The PDK used here is ASAP7 with modified .lib files: the timing, capacitance and power values were changed, while the .lef, .gds and wire RC files are unchanged. All results below are for the modified .lib, and differ from what the original PDK gives.

`src/rtl/irq_pkg.sv`:
```
// rtl/irq_pkg.sv - shared types and defaults for the interrupt sequencer
package irq_pkg;

  localparam int NSRC_DEFAULT = 4;

  typedef enum logic [1:0] {
    IDLE,
    REQ,
    SERVICE
  } irq_state_t;

endpackage

```
`src/rtl/irq_prio_enc.sv`:
```
// rtl/irq_prio_enc.sv - fixed-priority encoder, lowest set index wins
module irq_prio_enc #(
  parameter int NSRC = irq_pkg::NSRC_DEFAULT,
  parameter int IDW  = $clog2(NSRC)
) (
  input  logic [NSRC-1:0] vec,
  output logic [IDW-1:0]  idx,
  output logic            valid
);

  always_comb begin
    idx   = '0;
    valid = 1'b0;
    // Scan downwards so the last hit, the lowest index, is what remains.
    for (int i = NSRC - 1; i >= 0; i--) begin
      if (vec[i]) begin
        idx   = IDW'(i);
        valid = 1'b1;
      end
    end
  end

endmodule

```
`src/rtl/irq_controller.sv`:
```
// rtl/irq_controller.sv - edge-detecting, masked, single-level interrupt sequencer
module irq_controller
  import irq_pkg::*;
#(
  parameter int NSRC = NSRC_DEFAULT,
  parameter int IDW  = $clog2(NSRC)
) (
  input  logic            CLOCK_50,
  input  logic            reset,
  input  logic [NSRC-1:0] irq_src,
  input  logic [NSRC-1:0] irq_mask,
  input  logic            ExtlAck,
  input  logic            irq_done,
  output logic            ExtIRQ,
  output logic [IDW-1:0]  cause_id,
  output logic [NSRC-1:0] pending,
  output logic            busy
);

  irq_state_t      state_q, state_d;
  logic [NSRC-1:0] src_q;
  logic [NSRC-1:0] irq_event;
  logic [NSRC-1:0] eligible;
  logic [NSRC-1:0] clr;
  logic [NSRC-1:0] pending_d;
  logic [IDW-1:0]  winner;
  logic            winner_valid;
  logic [IDW-1:0]  cause_d;
  logic            ext_irq_d;
  logic            ack_fire;

  assign irq_event = irq_src & ~src_q;
  assign eligible  = pending & ~irq_mask;

  irq_prio_enc #(
    .NSRC (NSRC),
    .IDW  (IDW)
  ) u_prio_enc (
    .vec   (eligible),
    .idx   (winner),
    .valid (winner_valid)
  );

  always_comb begin
    state_d   = state_q;
    cause_d   = cause_id;
    ext_irq_d = ExtIRQ;
    ack_fire  = 1'b0;
    case (state_q)
      IDLE: begin
        if (winner_valid) begin
          cause_d   = winner;
          ext_irq_d = 1'b1;
          state_d   = REQ;
        end
      end
      REQ: begin
        // cause_id is frozen here; later arrivals wait for the next IDLE.
        if (ExtlAck) begin
          ack_fire  = 1'b1;
          ext_irq_d = 1'b0;
          state_d   = SERVICE;
        end
      end
      SERVICE: begin
        if (irq_done) begin
          state_d = IDLE;
        end
      end
      default: begin
        state_d   = IDLE;
        ext_irq_d = 1'b0;
      end
    endcase
  end

  // A fresh edge on the acked source re-sets its bit in the same cycle.
  assign clr       = ack_fire ? (NSRC'(1) << cause_id) : '0;
  assign pending_d = (pending & ~clr) | irq_event;

  always_ff @(posedge CLOCK_50 or negedge reset) begin
    if (!reset) begin
      state_q  <= IDLE;
      src_q    <= '0;
      pending  <= '0;
      cause_id <= '0;
      ExtIRQ   <= 1'b0;
    end else begin
      state_q  <= state_d;
      src_q    <= irq_src;
      pending  <= pending_d;
      cause_id <= cause_d;
      ExtIRQ   <= ext_irq_d;
    end
  end

  assign busy = (state_q == REQ) || (state_q == SERVICE);

endmodule

```
`config.mk`:
```
export PLATFORM = asap7
export DESIGN_NAME = irq_controller
export DESIGN_NICKNAME = d
export VERILOG_FILES = /design/src/rtl/irq_pkg.sv /design/src/rtl/irq_prio_enc.sv /design/src/rtl/irq_controller.sv
export SDC_FILE = /design/constraint.sdc
export NUM_CORES = 1
export LEC_CHECK = 0
export BC_NLDM_LIB_FILES = /design/modified/asap7sc7p5t_AO_RVT_FF_nldm_211120.lib /design/modified/asap7sc7p5t_INVBUF_RVT_FF_nldm_220122.lib /design/modified/asap7sc7p5t_OA_RVT_FF_nldm_211120.lib /design/modified/asap7sc7p5t_SIMPLE_RVT_FF_nldm_211120.lib /design/modified/asap7sc7p5t_SEQ_RVT_FF_nldm_220123.lib
export CORE_AREA = 1.2 1.2 5.3 5.5
export CORNER = BC
export CTS_CLUSTER_SIZE = 20
export DETAILED_ROUTE_END_ITERATION = 8
export DIE_AREA = 0 0 6.5 6.7
export DONT_BUFFER_PORTS = 1
export PLACE_DENSITY = 0.71
export SKIP_LAST_GASP = 1
export SLEW_MARGIN = 20
export SYNTH_ARGS = -nofsm -noshare
export SYNTH_HDL_FRONTEND = slang
export SYNTH_SLANG_ARGS = --single-unit
```
`constraint.sdc`:
```
# times in ps, capacitances in fF
create_clock -name CLOCK_50 -period 313 [get_ports CLOCK_50]
set_clock_uncertainty 5 [all_clocks]
set_input_delay 31.3 -clock CLOCK_50 [delete_from_list [all_inputs] [get_ports CLOCK_50]]
set_output_delay 31.3 -clock CLOCK_50 [all_outputs]
set_load 2 [all_outputs]
```
`asap7_excerpts/config.mk`:
```
# Excerpt of asap7/config.mk
# The design's config.mk overrides what is set with ?=.
export DONT_USE_CELLS          = *x1p*_ASAP7* *xp*_ASAP7*
export DONT_USE_CELLS          += SDF* ICG*
export IO_PLACER_H             ?= M4
export IO_PLACER_V             ?= M5
export PLACE_DENSITY ?= 0.60
export MIN_ROUTING_LAYER       ?= M2
export MIN_CLK_ROUTING_LAYER   ?= M4
export MAX_ROUTING_LAYER       ?= M7
```
`asap7_excerpts/tech.lef`:
```
# Excerpt of asap7/lef/asap7_tech_1x_201209.lef
LAYER M1
  TYPE ROUTING ;
  DIRECTION VERTICAL ;
  PITCH 0.036 ;
  WIDTH 0.018 ;
END M1
LAYER M2
  TYPE ROUTING ;
  DIRECTION HORIZONTAL ;
  WIDTH 0.018 ;
  PITCH 0.045 0.036 ;
END M2
LAYER M3
  TYPE ROUTING ;
  DIRECTION VERTICAL ;
  PITCH 0.036 ;
  WIDTH 0.018 ;
END M3
LAYER M4
  TYPE ROUTING ;
  DIRECTION HORIZONTAL ;
  PITCH 0.048 ;
  WIDTH 0.024 ;
END M4
LAYER M5
  TYPE ROUTING ;
  DIRECTION VERTICAL ;
  PITCH 0.048 ;
  WIDTH 0.024 ;
END M5
LAYER M6
  TYPE ROUTING ;
  DIRECTION HORIZONTAL ;
  PITCH 0.064 ;
  WIDTH 0.032 ;
END M6
LAYER M7
  TYPE ROUTING ;
  DIRECTION VERTICAL ;
  PITCH 0.064 ;
  WIDTH 0.032 ;
  TYPE ROUTING ;
  DIRECTION VERTICAL ;
END M7
# Excerpt of asap7/lef/asap7sc7p5t_28_R_1x_220121a.lef
SITE asap7sc7p5t
  CLASS CORE ;
  SIZE 0.054 BY 0.270 ;
END asap7sc7p5t
```
`asap7_excerpts/setRC.tcl`:
```
# Excerpt of asap7/setRC.tcl
# kohm/um and fF/um, for estimates until the routed wires are extracted.
set_layer_rc -layer M2 -resistance 4.62311E-02 -capacitance 1.84542E-01
set_layer_rc -layer M3 -resistance 3.63251E-02 -capacitance 1.53955E-01
set_layer_rc -layer M4 -resistance 2.03083E-02 -capacitance 1.89434E-01
set_layer_rc -layer M5 -resistance 1.93005E-02 -capacitance 1.71593E-01
set_layer_rc -layer M6 -resistance 1.18619E-02 -capacitance 1.76146E-01
set_layer_rc -layer M7 -resistance 1.25311E-02 -capacitance 1.47030E-01
set_wire_rc -signal -resistance 3.23151E-02 -capacitance 1.73323E-01
set_wire_rc -clock -resistance 5.13971E-02 -capacitance 1.44549E-01
```
`asap7_excerpts/modified/cells.lib`:
```
/* modified .lib: these are not the original PDK's values */
/* An excerpt, not the whole library; the values are the modified ones that the flow read. Cells:
   for some kinds of gate, the type with the most total area after synthesis (run 1). It also covers
   part of the worst setup path after synthesis (run 1). Delay tables are given for some arcs of
   that path, cut to the rows and columns near its slews and loads. Further tables are examples,
   with their first few index points only. Units and nominal conditions, the same in each file, are
   given once. Other cells, attributes and tables are omitted. */
/* /design/modified/asap7sc7p5t_AO_RVT_FF_nldm_211120.lib (modified) */
library (asap7sc7p5t_AO_RVT_FF_nldm_211120) {
  delay_model : table_lookup;
  capacitive_load_unit (1,ff);
  leakage_power_unit : "1pW";
  time_unit : "1ps";
  voltage_unit : "1V";
  nom_voltage : 0.77;
  lu_table_template (delay_template_7x7_x1) {
    variable_1 : input_net_transition;
    variable_2 : total_output_net_capacitance;
  }
  power_lut_template (power_template_7x7_x1) {
    variable_1 : input_transition_time;
    variable_2 : total_output_net_capacitance;
  }
  cell (AO22x2_ASAP7_75t_R) {
    area : 0.1458;
    leakage_power () {
      value : 61.6455;
    }
    pin (Y) {
      direction : output;
      function : "(A1 * A2) + (B1 * B2)";
      timing () {
        related_pin : "A1";
        timing_sense : positive_unate;
        timing_type : combinational;
        cell_rise (delay_template_7x7_x1) {
          index_1 ("5, 10");
          index_2 ("1.44, 2.88, 5.76");
          values ( \
            "15.5972, 18.1083, 22.3409", \
            "16.515, 19.0108, 23.2558" \
          );
        }
      }
      internal_power () {
        related_pin : "B2";
        when : "(!A1 * !A2 * B1)";
        rise_power (power_template_7x7_x1) {
          index_1 ("5, 10");
          index_2 ("1.44, 2.88, 5.76");
          values ( \
            "0.114732, 0.119677, 0.125428", \
            "0.111103, 0.115758, 0.121624" \
          );
        }
      }
    }
    pin (A1) {
      direction : input;
      capacitance : 0.515434;
      rise_capacitance : 0.515434;
      fall_capacitance : 0.515112;
    }
    pin (A2) {
      direction : input;
      capacitance : 0.560199;
      rise_capacitance : 0.553505;
      fall_capacitance : 0.560199;
    }
    pin (B1) {
      direction : input;
      capacitance : 0.548443;
      rise_capacitance : 0.548443;
      fall_capacitance : 0.541653;
    }
    pin (B2) {
      direction : input;
      capacitance : 0.583889;
      rise_capacitance : 0.583889;
      fall_capacitance : 0.583857;
    }
  }
}
/* /design/modified/asap7sc7p5t_INVBUF_RVT_FF_nldm_220122.lib (modified) */
library (asap7sc7p5t_INVBUF_RVT_FF_nldm_211120) {
  lu_table_template (delay_template_7x7_x1) {
    variable_1 : input_net_transition;
    variable_2 : total_output_net_capacitance;
  }
  cell (BUFx6f_ASAP7_75t_R) {
    area : 0.1458;
    leakage_power () {
      value : 174.823;
    }
    pin (Y) {
      direction : output;
      function : "A";
      timing () {
        related_pin : "A";
        timing_sense : positive_unate;
        timing_type : combinational;
        cell_rise (delay_template_7x7_x1) {
          index_1 ("5, 10, 20");
          index_2 ("2.88, 5.76, 11.52");
          values ( \
            "11.515, 13.2646, 16.2903", \
            "13.1379, 14.8787, 17.878", \
            "15.7491, 17.5101, 20.5224" \
          );
        }
      }
    }
    pin (A) {
      direction : input;
      capacitance : 1.7731;
      rise_capacitance : 1.7731;
      fall_capacitance : 1.76839;
    }
  }
  cell (INVx1_ASAP7_75t_R) {
    area : 0.04374;
    leakage_power () {
      value : 14.6773;
    }
    pin (Y) {
      direction : output;
      function : "!A";
      timing () {
        related_pin : "A";
        timing_sense : negative_unate;
        timing_type : combinational;
        cell_rise (delay_template_7x7_x1) {
          index_1 ("5, 10, 20");
          index_2 ("0.72, 1.44");
          values ( \
            "6.48656, 8.95298", \
            "8.33247, 11.0532", \
            "10.9448, 14.5588" \
          );
        }
      }
    }
    pin (A) {
      direction : input;
      capacitance : 0.813622;
      rise_capacitance : 0.813577;
      fall_capacitance : 0.813622;
    }
  }
}
/* /design/modified/asap7sc7p5t_OA_RVT_FF_nldm_211120.lib (modified) */
library (asap7sc7p5t_OA_RVT_FF_nldm_211120) {
  lu_table_template (delay_template_7x7_x1) {
    variable_1 : input_net_transition;
    variable_2 : total_output_net_capacitance;
  }
  cell (OAI22x1_ASAP7_75t_R) {
    area : 0.1458;
    leakage_power () {
      value : 62.4406;
    }
    pin (Y) {
      direction : output;
      function : "(!A1 * !A2) + (!B1 * !B2)";
      timing () {
        related_pin : "A1";
        timing_sense : negative_unate;
        timing_type : combinational;
        cell_rise (delay_template_7x7_x1) {
          index_1 ("5, 10");
          index_2 ("0.72, 1.44");
          values ( \
            "7.41469, 9.39593", \
            "8.50967, 10.4851" \
          );
        }
      }
    }
    pin (A1) {
      direction : input;
      capacitance : 1.13776;
      rise_capacitance : 1.12223;
      fall_capacitance : 1.13776;
    }
    pin (A2) {
      direction : input;
      capacitance : 1.26843;
      rise_capacitance : 1.26843;
      fall_capacitance : 1.26752;
    }
    pin (B1) {
      direction : input;
      capacitance : 1.04917;
      rise_capacitance : 1.04786;
      fall_capacitance : 1.04917;
    }
    pin (B2) {
      direction : input;
      capacitance : 1.1868;
      rise_capacitance : 1.1868;
      fall_capacitance : 1.17117;
    }
  }
}
/* /design/modified/asap7sc7p5t_SIMPLE_RVT_FF_nldm_211120.lib (modified) */
library (asap7sc7p5t_SIMPLE_RVT_FF_nldm_250407) {
  lu_table_template (delay_template_7x7) {
    variable_1 : input_net_transition;
    variable_2 : total_output_net_capacitance;
  }
  power_lut_template (power_template_7x7) {
    variable_1 : input_transition_time;
    variable_2 : total_output_net_capacitance;
  }
  cell (AND3x2_ASAP7_75t_R) {
    area : 0.10206;
    cell_leakage_power : 29.8546;
    leakage_power () {
      value : 29.8546;
    }
    pin (Y) {
      direction : output;
      function : "(A * B * C)";
      timing () {
        related_pin : "A";
        timing_sense : positive_unate;
        timing_type : combinational;
        cell_rise (delay_template_7x7) {
          index_1 ("5, 10");
          index_2 ("1.44, 2.88, 5.76");
          values ( \
            "17.8117, 20.4469, 24.8232", \
            "18.9755, 21.611, 25.9818" \
          );
        }
      }
    }
    pin (A) {
      direction : input;
      capacitance : 0.699915;
      rise_capacitance : 0.698994;
      fall_capacitance : 0.699915;
    }
    pin (B) {
      direction : input;
      capacitance : 0.655198;
      rise_capacitance : 0.655198;
      fall_capacitance : 0.643445;
    }
    pin (C) {
      direction : input;
      capacitance : 0.690704;
      rise_capacitance : 0.690704;
      fall_capacitance : 0.678033;
    }
  }
  cell (NAND2x2_ASAP7_75t_R) {
    area : 0.1458;
    cell_leakage_power : 99.312;
    leakage_power () {
      value : 99.312;
    }
    pin (Y) {
      direction : output;
      function : "(!A) + (!B)";
      timing () {
        related_pin : "A";
        timing_sense : negative_unate;
        timing_type : combinational;
        cell_rise (delay_template_7x7) {
          index_1 ("5, 10");
          index_2 ("1.44, 2.88");
          values ( \
            "6.46987, 8.16469", \
            "7.85284, 9.55794" \
          );
        }
      }
    }
    pin (A) {
      direction : input;
      capacitance : 1.93116;
      rise_capacitance : 1.93116;
      fall_capacitance : 1.87329;
    }
    pin (B) {
      direction : input;
      capacitance : 2.04402;
      rise_capacitance : 2.04051;
      fall_capacitance : 2.04402;
    }
  }
  cell (NOR2x1_ASAP7_75t_R) {
    area : 0.08748;
    cell_leakage_power : 16.0555;
    leakage_power () {
      value : 16.0555;
    }
    pin (Y) {
      direction : output;
      function : "(!A * !B)";
      timing () {
        related_pin : "A";
        timing_sense : negative_unate;
        timing_type : combinational;
        cell_rise (delay_template_7x7) {
          index_1 ("5, 10");
          index_2 ("0.72, 1.44, 2.88");
          values ( \
            "7.34494, 9.38989, 13.3896", \
            "8.66425, 10.7745, 14.7941" \
          );
        }
      }
    }
    pin (A) {
      direction : input;
      capacitance : 1.29643;
      rise_capacitance : 1.25277;
      fall_capacitance : 1.29643;
    }
    pin (B) {
      direction : input;
      capacitance : 1.31399;
      rise_capacitance : 1.31399;
      fall_capacitance : 1.31165;
    }
  }
  cell (OR4x1_ASAP7_75t_R) {
    area : 0.10206;
    cell_leakage_power : 32.7792;
    leakage_power () {
      value : 32.7792;
    }
    pin (Y) {
      direction : output;
      function : "(A) + (B) + (C) + (D)";
      timing () {
        related_pin : "A";
        timing_sense : positive_unate;
        timing_type : combinational;
        cell_rise (delay_template_7x7) {
          index_1 ("5, 10");
          index_2 ("0.72, 1.44, 2.88");
          values ( \
            "12.2843, 14.8207, 19.5775", \
            "14.0395, 16.5789, 21.3496" \
          );
        }
      }
      internal_power () {
        related_pin : "D";
        rise_power (power_template_7x7) {
          index_1 ("5, 10");
          index_2 ("0.72, 1.44, 2.88");
          values ( \
            "0.174881, 0.180575, 0.185774", \
            "0.173366, 0.179155, 0.18394" \
          );
        }
      }
    }
    pin (A) {
      direction : input;
      capacitance : 0.768608;
      rise_capacitance : 0.768608;
      fall_capacitance : 0.766795;
    }
    pin (B) {
      direction : input;
      capacitance : 0.717965;
      rise_capacitance : 0.704508;
      fall_capacitance : 0.717965;
    }
    pin (C) {
      direction : input;
      capacitance : 0.716431;
      rise_capacitance : 0.701609;
      fall_capacitance : 0.716431;
    }
    pin (D) {
      direction : input;
      capacitance : 0.737618;
      rise_capacitance : 0.721504;
      fall_capacitance : 0.737618;
    }
  }
  cell (TIEHIx1_ASAP7_75t_R) {
    area : 0.04374;
    cell_leakage_power : 0.371884;
    leakage_power () {
      value : 0.371884;
    }
    pin (H) {
      direction : output;
      function : "1";
    }
  }
  cell (XOR2x2_ASAP7_75t_R) {
    area : 0.16038;
    cell_leakage_power : 97.7864;
    leakage_power () {
      value : 97.7864;
    }
    pin (Y) {
      direction : output;
      function : "(A * !B) + (!A * B)";
      timing () {
        related_pin : "B";
        timing_sense : non_unate;
        timing_type : combinational;
        cell_rise (delay_template_7x7) {
          index_1 ("20, 40, 80");
          index_2 ("1.44, 2.88, 5.76");
          values ( \
            "36.5745, 39.9587, 45.7268", \
            "42.2876, 45.6567, 51.4173", \
            "50.6159, 53.9895, 59.7611" \
          );
        }
      }
    }
    pin (A) {
      direction : input;
      capacitance : 0.975909;
      rise_capacitance : 0.900345;
      fall_capacitance : 0.975909;
    }
    pin (B) {
      direction : input;
      capacitance : 1.06011;
      rise_capacitance : 1.06011;
      fall_capacitance : 1.0537;
    }
  }
}
/* /design/modified/asap7sc7p5t_SEQ_RVT_FF_nldm_220123.lib (modified) */
library (asap7sc7p5t_SEQ_RVT_FF_nldm_220123) {
  lu_table_template (delay_template_7x7) {
    variable_1 : input_net_transition;
    variable_2 : total_output_net_capacitance;
  }
  power_lut_template (passive_power_template_7x1) {
    variable_1 : input_transition_time;
  }
  cell (DFFASRHQNx1_ASAP7_75t_R) {
    area : 0.37908;
    leakage_power () {
      value : 95.3355;
    }
    pin (QN) {
      direction : output;
      function : "IQN";
      timing () {
        related_pin : "CLK";
        timing_sense : non_unate;
        timing_type : rising_edge;
        cell_rise (delay_template_7x7) {
          index_1 ("5, 10");
          index_2 ("2.88, 5.76, 11.52, 23.04");
          values ( \
            "56.4926, 68.2997, 88.3846, 125.941", \
            "58.3567, 70.1615, 90.2915, 127.767" \
          );
        }
      }
    }
    pin (CLK) {
      direction : input;
      capacitance : 0.447805;
      rise_capacitance : 0.447805;
      fall_capacitance : 0.447633;
      internal_power () {
        when : "(!D * !RESETN * !SETN * !QN)";
        rise_power (passive_power_template_7x1) {
          index_1 ("5, 10");
          values ( \
            "0.2676, 0.263728" \
          );
        }
      }
    }
    pin (D) {
      direction : input;
      capacitance : 0.554852;
      rise_capacitance : 0.554852;
      fall_capacitance : 0.552255;
    }
    pin (RESETN) {
      direction : input;
      capacitance : 0.714589;
      rise_capacitance : 0.714589;
      fall_capacitance : 0.71227;
    }
    pin (SETN) {
      direction : input;
      capacitance : 1.03637;
      rise_capacitance : 1.03428;
      fall_capacitance : 1.03637;
    }
    ff (IQN,IQNN) {
      clear : "!SETN";
      clocked_on : "CLK";
      next_state : "!D";
      preset : "!RESETN";
    }
  }
}
```
The following results are with the modified .lib, not the original.
# Use of the excerpt's cells after synthesis (run 1)
# synth_cells_by_type
cell,n,total_area_um2
DFFASRHQNx1,13,4.928
AO22x2,4,0.583
OR4x1,5,0.510
OAI22x1,3,0.437
INVx1,7,0.306
XOR2x2,1,0.160
BUFx6f,1,0.146
NAND2x2,1,0.146
AND3x2,1,0.102
NOR2x1,1,0.087
TIEHIx1,1,0.044
other types (11),15,1.458
all cells,53,8.908

# Worst setup path after synthesis (run 1), arc by arc
# No wires, ideal clock.
# synth_path_start
path_type,register -> output
launch_clock_arrival_ps,0.0
# synth_arcs
cell,arc,edges,input_slew_ps,load_fF,arc_delay_ps,out_arrival_ps
DFFASRHQNx1,CLK->QN,rise->rise,0.0,6.61,69.4,69.4
XOR2x2,B->Y,rise->rise,59.3,2.00,47.6,117.0
# synth_capture
arrival_ps,117.0
required_ps,276.7
path_slack_ps,159.7

The following results are with the modified .lib, not the original.
==> impl_metrics.env, run 1 <==
export IMPL_path_cells="XOR2x2"
export IMPL_wl_per_cell_um=1.40
export IMPL_p_total_uw=242
export IMPL_grt_usage=0.0515
export IMPL_drive_gt1_frac=0.386
export IMPL_grt_pass1_wl_um=268
export IMPL_cts_resized_gates=0
export IMPL_cp_end_kind="output port"
export IMPL_outcome="finished, final reports clean"
export IMPL_route_detailed_drc=0
export IMPL_synth_cell_types=22
export IMPL_overflow=0
export IMPL_most_common_layout_cells="BUFx2, DFFASRHQNx1, TIEHIx1"
export IMPL_design_die_area_um2=43.6
export IMPL_clk_latency_ps=32
export IMPL_initialDrtViolationCount=24
export IMPL_clock_sinks=13
export IMPL_max_freq_ghz=4.91
export IMPL_ir_drop_v=0.00679
export IMPL_critPathKind="flip-flop to output port"
export IMPL_start_util=0.543
export IMPL_ctsHoldBuffers=15
export IMPL_power_leakage_nw=2.64
export IMPL_holdWs_ps=1.12
export IMPL_crit_family="flip-flops"
export IMPL_cts_buffers=3
export IMPL_crit_fanout=11
export IMPL_cts_tree="done"
export IMPL_finalCriticalPeriod_ps=204
export IMPL_drtAntennaViolNets=0
export IMPL_reg2reg_from="state_q[0]"
export IMPL_dpl_cell_count=94
export IMPL_cts_setup_buffers=0
export IMPL_dieHeight_um=6.70
export IMPL_r2r_cells=4
export IMPL_post_dp_hpwl_um=124
export IMPL_path_buf_inv=0
export IMPL_layout_commonest_cell="BUFx2"
export IMPL_path_clk_slew_ps=17
export IMPL_syn_area_per_cell_um2=0.168
export IMPL_crit_required_ps=277
export IMPL_root_buffer="BUFx2"
export IMPL_finalCritPeriodShare=0.651
export IMPL_p_per_area_mw_per_mm2=20900
export IMPL_cp_slowest_stage_delay_ps=85
export IMPL_syn_cell_area_um2=8.91
export IMPL_worstReg2RegEnd="state_q[1]"
export IMPL_cp_data_arrival_time_ps=167
export IMPL_die_x_um=6.50
export IMPL_clock_path_buffers=2
export IMPL_synth_warnings=1
export IMPL_cts_htree_levels=1
export IMPL_boundaryPins=20
export IMPL_max_cap_violations=0
export IMPL_startpoint="state_q[0]"
export IMPL_syn_inst=53
export IMPL_viasPerCell=5.27
export IMPL_final_nets=96
export IMPL_diodes=0
export IMPL_grt_max_degree=14
export IMPL_core_um2=16.4
export IMPL_grt_pass1_vias=581
export IMPL_core_rowCount=15
export IMPL_slew_viol_final=0
export IMPL_gp_congestion=0.471
export IMPL_instances_no_fill=113
export IMPL_worst_pin_slew_ps=84.1
export IMPL_via_count=595
export IMPL_rrSetupSlack_ps=129
export IMPL_worstHoldPathType="input pin to async pin"
export IMPL_io_buffer_count=0
export IMPL_dr_pass1_iters=2
export IMPL_rsz0062_at_grt="no"
export IMPL_hold_viol_final=0
export IMPL_ys_ff_latch=13
export IMPL_critPathSlowestCell="DFFASRHQNx1"
export IMPL_routed_wl_um=158
export IMPL_startpoint_type="flip-flop"
export IMPL_slew_limit_headroom=0.737
export IMPL_fin_tns_setup_ps=0
export IMPL_syn_to_final_growth_pct=29.6
export IMPL_ys_seq_area_frac=0.553
export IMPL_fill_cells=94
export IMPL_setup_violations=0
-- logic make-up after synthesis --
group                  synth area share
other                           0.00491
XOR/XNOR                         0.0180
AND/OR/NAND/NOR                   0.154
AO/OA/AOI/OAI                     0.203
buffers and inverters            0.0671
flip-flops                        0.553
-- cells in the mapped netlist (all sizes together) --
cell       count  share of area
OA21           2          0.023
AND2           1         0.0098
NOR2           1         0.0098
OAI21          1          0.013
INV            9          0.051
AND3           2          0.021
OR4            5          0.057
TIEHI          1         0.0049
XOR2           1          0.018
AOI21          2          0.026
NAND2          2          0.026
OR3            2          0.020
BUF            1          0.016
OAI22          3          0.049
AO221          1          0.016
OR2            1         0.0098
DFFASRHQN     13           0.55
AO21           1         0.0098
AO22           4          0.065
-- report_power, final --
group          switching, mW  internal [mW]  total (mW)
Clock                 0.0192         0.0151      0.0343
Combinational         0.0560         0.0418      0.0978
Sequential            0.0357         0.0738       0.110
Total                  0.111          0.131       0.242
-- layer usage --
| metal | wire (um) | global-route usage |
|---|---|---|
| M3 | 62 | 0.0838 |
| M4 | 20 | 0.0310 |
| M2 | 57 | 0.104 |
| M7 | 0 | 0 |
| M6 | 0 | 0 |
| M5 | 17 | 0.0401 |
-- cell type report --
| class | instances | area [um2] | area share |
|---|---|---|---|
| sequential | 13 | 4.93 | 0.427 |
| multi-input combinational | 29 | 3.34 | 0.289 |
| tie | 13 | 0.569 | 0.0492 |
| clock buffer | 4 | 0.292 | 0.0253 |
| inverter | 9 | 0.452 | 0.0391 |
| timing repair buffer | 15 | 1.09 | 0.0947 |
| tap | 30 | 0.875 | 0.0758 |
-- state kept, by name (all words and copies together), names as in the netlist --
register	cells
ExtIRQ	1
cause_id	2
pending	4
src_q	4
state_q	2
-- how the worst max path moves through the flow --
stage / to / slack, ps / depth (start not counted)
after floorplan: busy / 160 / 1
after global placement: busy / 147 / 1
after detailed placement: state_q[1] / 146 / 3
after CTS: busy / 109 / 1
after global routing: busy / 103 / 1
final: busy / 109 / 1
-- metrics by stage --
stage | utilization | setup WS (ps) | area, um2
2_1_floorplan | - | 160 | 9.43
6_report | 0.704 | 109 | 11.5
3_3_place_gp | 0.620 | 147 | 10.2
5_1_grt | 0.704 | 103 | 11.5
3_5_place_dp | 0.620 | 146 | 10.2
4_1_cts | 0.704 | 109 | 11.5
No activity file was read; power rests on OpenSTA's default activity.
==> run 2: changes to the inputs <==
--- a/config.mk
+++ b/config.mk
@@ -5,14 +5,15 @@
 export SDC_FILE = /design/constraint.sdc
 export NUM_CORES = 1
 export LEC_CHECK = 0
+export ABC_AREA = 1
 export BC_NLDM_LIB_FILES = /design/modified/asap7sc7p5t_AO_RVT_FF_nldm_211120.lib /design/modified/asap7sc7p5t_INVBUF_RVT_FF_nldm_220122.lib /design/modified/asap7sc7p5t_OA_RVT_FF_nldm_211120.lib /design/modified/asap7sc7p5t_SIMPLE_RVT_FF_nldm_211120.lib /design/modified/asap7sc7p5t_SEQ_RVT_FF_nldm_220123.lib
-export CORE_AREA = 1.2 1.2 5.3 5.5
+export CORE_AREA = 1.2 1.2 5.4 5.6
 export CORNER = BC
 export CTS_CLUSTER_SIZE = 20
 export DETAILED_ROUTE_END_ITERATION = 8
-export DIE_AREA = 0 0 6.5 6.7
+export DIE_AREA = 0 0 6.6 6.8
 export DONT_BUFFER_PORTS = 1
-export PLACE_DENSITY = 0.71
+export PLACE_DENSITY = 0.74
 export SKIP_LAST_GASP = 1
 export SLEW_MARGIN = 20
 export SYNTH_ARGS = -nofsm -noshare
==> constraint.sdc (replaced) <==
# times in ps, capacitances in fF
create_clock -name CLOCK_50 -period 210 [get_ports CLOCK_50]
set_clock_uncertainty 5 [all_clocks]
set_input_delay 21 -clock CLOCK_50 [delete_from_list [all_inputs] [get_ports CLOCK_50]]
set_output_delay 21 -clock CLOCK_50 [all_outputs]
set_load 2 [all_outputs]
The following results are with the modified .lib, not the original.
==> run 2 against run 1 <==
  * Worst setup slack got worse by 83 ps
  * Combinational power rose by 120%
  * Synthesized area is 11% higher
  * Routed wire length increased by 19%
  * First-iteration DRC count fell by 92%
  * Synthesized cell count is 19% higher
  * Count of clock-buffer cells in the layout did not move
  * Sequential power is 36% higher
  * Global-route usage is 0.94 points higher
  * Die area up 3.1%
==> impl_metrics.env, run 2 <==
export IMPL_drive_gt1_frac=0.473
export IMPL_fin_ws_ps=26.5
export IMPL_grt_pass1_wl_um=325
export IMPL_root_buffer="BUFx2"
export IMPL_cts_setup_buffers=0
export IMPL_initialDrtViolationCount=2
export IMPL_finalCriticalPeriod_ps=183
export IMPL_crit_fanout=4
export IMPL_rsz0062_at_grt="no"
export IMPL_post_dp_hpwl_um=138
export IMPL_drtAntennaViolNets=0
export IMPL_syn_to_final_growth_pct=40.0
export IMPL_gp_congestion=0.494
export IMPL_cts_htree_levels=1
export IMPL_design_die_area_um2=44.9
export IMPL_io_buffer_count=0
export IMPL_grt_pass1_vias=745
export IMPL_outcome="finished, final reports clean"
export IMPL_reg_top3="pending: 4 flops, src_q: 4 flops"
export IMPL_ys_async_sr_fraction=1.00
export IMPL_startpoint_type="flip-flop"
export IMPL_dr_pass1_iters=2
export IMPL_ys_seq_area_frac=0.499
export IMPL_pwr_share_seq=0.361
export IMPL_ir_drop_v=0.0103
export IMPL_syn_inst=63
export IMPL_routed_wl_um=188
export IMPL_p_int_uw=201
export IMPL_hold_viol_final=0
export IMPL_clockPowerShare=0.127
export IMPL_clk_latency_ps=33
export IMPL_synthFlopType="DFFASRHQNx1"
export IMPL_layout_commonest_cell="BUFx2"
export IMPL_clock_path_buffers=2
export IMPL_cts_tree="done"
export IMPL_syn_area_per_cell_um2=0.157
export IMPL_die_x_um=6.60
export IMPL_boundaryPins=20
export IMPL_place_area_um2=11.3
export IMPL_max_freq_ghz=5.45
export IMPL_r2r_cells=6
export IMPL_critPathKind="flip-flop to flip-flop"
export IMPL_clock_sinks=13
export IMPL_dieHeight_um=6.80
export IMPL_yosysTopAreaCell="DFFASRHQNx1"
export IMPL_wl_per_cell_um=1.34
export IMPL_worstHoldPathType="input pin to async pin"
export IMPL_p_total_uw=416
export IMPL_core_um2=16.8
export IMPL_grt_max_degree=14
export IMPL_fin_tns_setup_ps=0
export IMPL_crit_required_ps=221
export IMPL_synth_top_cells_by_area="DFFASRHQNx1, OAI21x1, NAND2x2, NAND2x1, OAI22x1"
export IMPL_viasPerCell=4.96
export IMPL_route_detailed_drc=0
export IMPL_syn_cell_area_um2=9.87
export IMPL_switching_share=0.517
export IMPL_grt_usage=0.0608
export IMPL_cp_end_kind="flip-flop"
export IMPL_cp_data_arrival_time_ps=195
export IMPL_worst_pin_slew_ps=54.5
export IMPL_ys_ff_latch=13
export IMPL_synth_cell_types=16
export IMPL_final_nets=123
export IMPL_overflow=0
export IMPL_fill_cells=76
export IMPL_rrSetupSlack_ps=27
export IMPL_path_clk_slew_ps=18
export IMPL_max_cap_violations=0
export IMPL_core_rowCount=15
export IMPL_finalCritPeriodShare=0.874
export IMPL_synth_warnings=1
export IMPL_start_util=0.586
export IMPL_most_common_layout_cells="BUFx2, DFFASRHQNx1, TIEHIx1"
export IMPL_slew_viol_final=0
export IMPL_post_place_ws_ps=46.4
export IMPL_cts_buffers=3
export IMPL_yosysTopAreaCellShare=0.499
export IMPL_setup_violations=0
export IMPL_power_leakage_nw=4.03
export IMPL_synth_common_cells="DFFASRHQNx1, NAND2x1, OAI21x1"
export IMPL_switchingPower_uw=215
export IMPL_p_per_area_mw_per_mm2=30100
export IMPL_yosysMostFrequentCell="DFFASRHQNx1"
export IMPL_via_count=695
export IMPL_power_frac_comb=0.512
export IMPL_utilization=0.821
export IMPL_slew_limit_headroom=0.830
export IMPL_diodes=0
export IMPL_finalInstanceArea_um2=13.8
run 2: cell count changes in the layout (fill, tap and decap cells not counted), sizes merged, moves of 2 or more:
cell | before | now
BUF | 19 | 35
OAI21 | 1 | 9
OR4 | 5 | 0
INV | 9 | 11
NAND2 | 2 | 18
OA21 | 2 | 0
AND3 | 2 | 0
NOR2 | 1 | 4
OR3 | 2 | 0
AO22 | 4 | 0
run 2: area by class of cell:
cell class                      instances  area, um2  share of cell area
Sequential cell                        13       4.93               0.357
Multi-Input combinational cell         38       4.26               0.308
Timing Repair Buffer                   31       2.26               0.164
Tap cell                               30      0.875              0.0633
Inverter                               11      0.642              0.0464
Tie cell                               13      0.569              0.0411
Clock buffer                            4      0.292              0.0211
run 2: critical path: stages (launching register included):
cell and delay (ps):
DFFASRHQNx1 68, OAI22x1 20, BUFx2 21, OAI21x1 20
NAND2x1 10, OAI21x1 7, BUFx2 15
run 2: what timing repair did:
action                                 in CTS  in global routing
gates resized for setup                     0                  0
hold buffers                               31                  0
endpoints found under the hold margin      26                  0
run 2: path summary, 6_finish.rpt:
kind                             from          end
max reg2reg                pending[3]  cause_id[0]
min                             reset     src_q[1]
min reg2reg                    ExtIRQ       ExtIRQ
max in group asynchronous       reset  cause_id[0]
min in group CLOCK_50      irq_src[1]     src_q[1]
max                        pending[3]  cause_id[0]
run 2: power by group through the flow:
stage	registers [mW]	clock network [mW]	logic (mW)
3_5_place_dp	0.153	0	0.166
5_1_grt	0.153	0.0561	0.226
4_1_cts	0.151	0.0531	0.213
6_report	0.150	0.0527	0.213
3_3_place_gp	0.152	0	0.164
2_1_floorplan	0.149	0	0.153
run 2: metal layers:
layer,track usage,vias to the layer above,routed length [um]
M2,0.102,363,57
M6,0,0,0
M5,0.0282,0,11
M1,-,274,-
M4,0.0285,16,18
M7,0,-,0
M3,0.137,42,101
run 2: cells by family (layout without fill, tap and decap cells):
group	count (synthesis)	count (layout)	synth area share
flip-flops	13	13	0.499
AND/OR/NAND/NOR	24	24	0.260
buffers and inverters	11	46	0.0650
other	1	13	0.00443
AO/OA/AOI/OAI	14	14	0.171
run 2: per-stage QoR:
| step | std cells | hold slack (ps) |
|---|---|---|
| after floorplan | 75 | -4.62 |
| after global placement | 105 | -4.46 |
| after detailed placement | 105 | -4.44 |
| after CTS | 140 | 2.28 |
| after global routing | 140 | 2.03 |
| final | 140 | 1.68 |
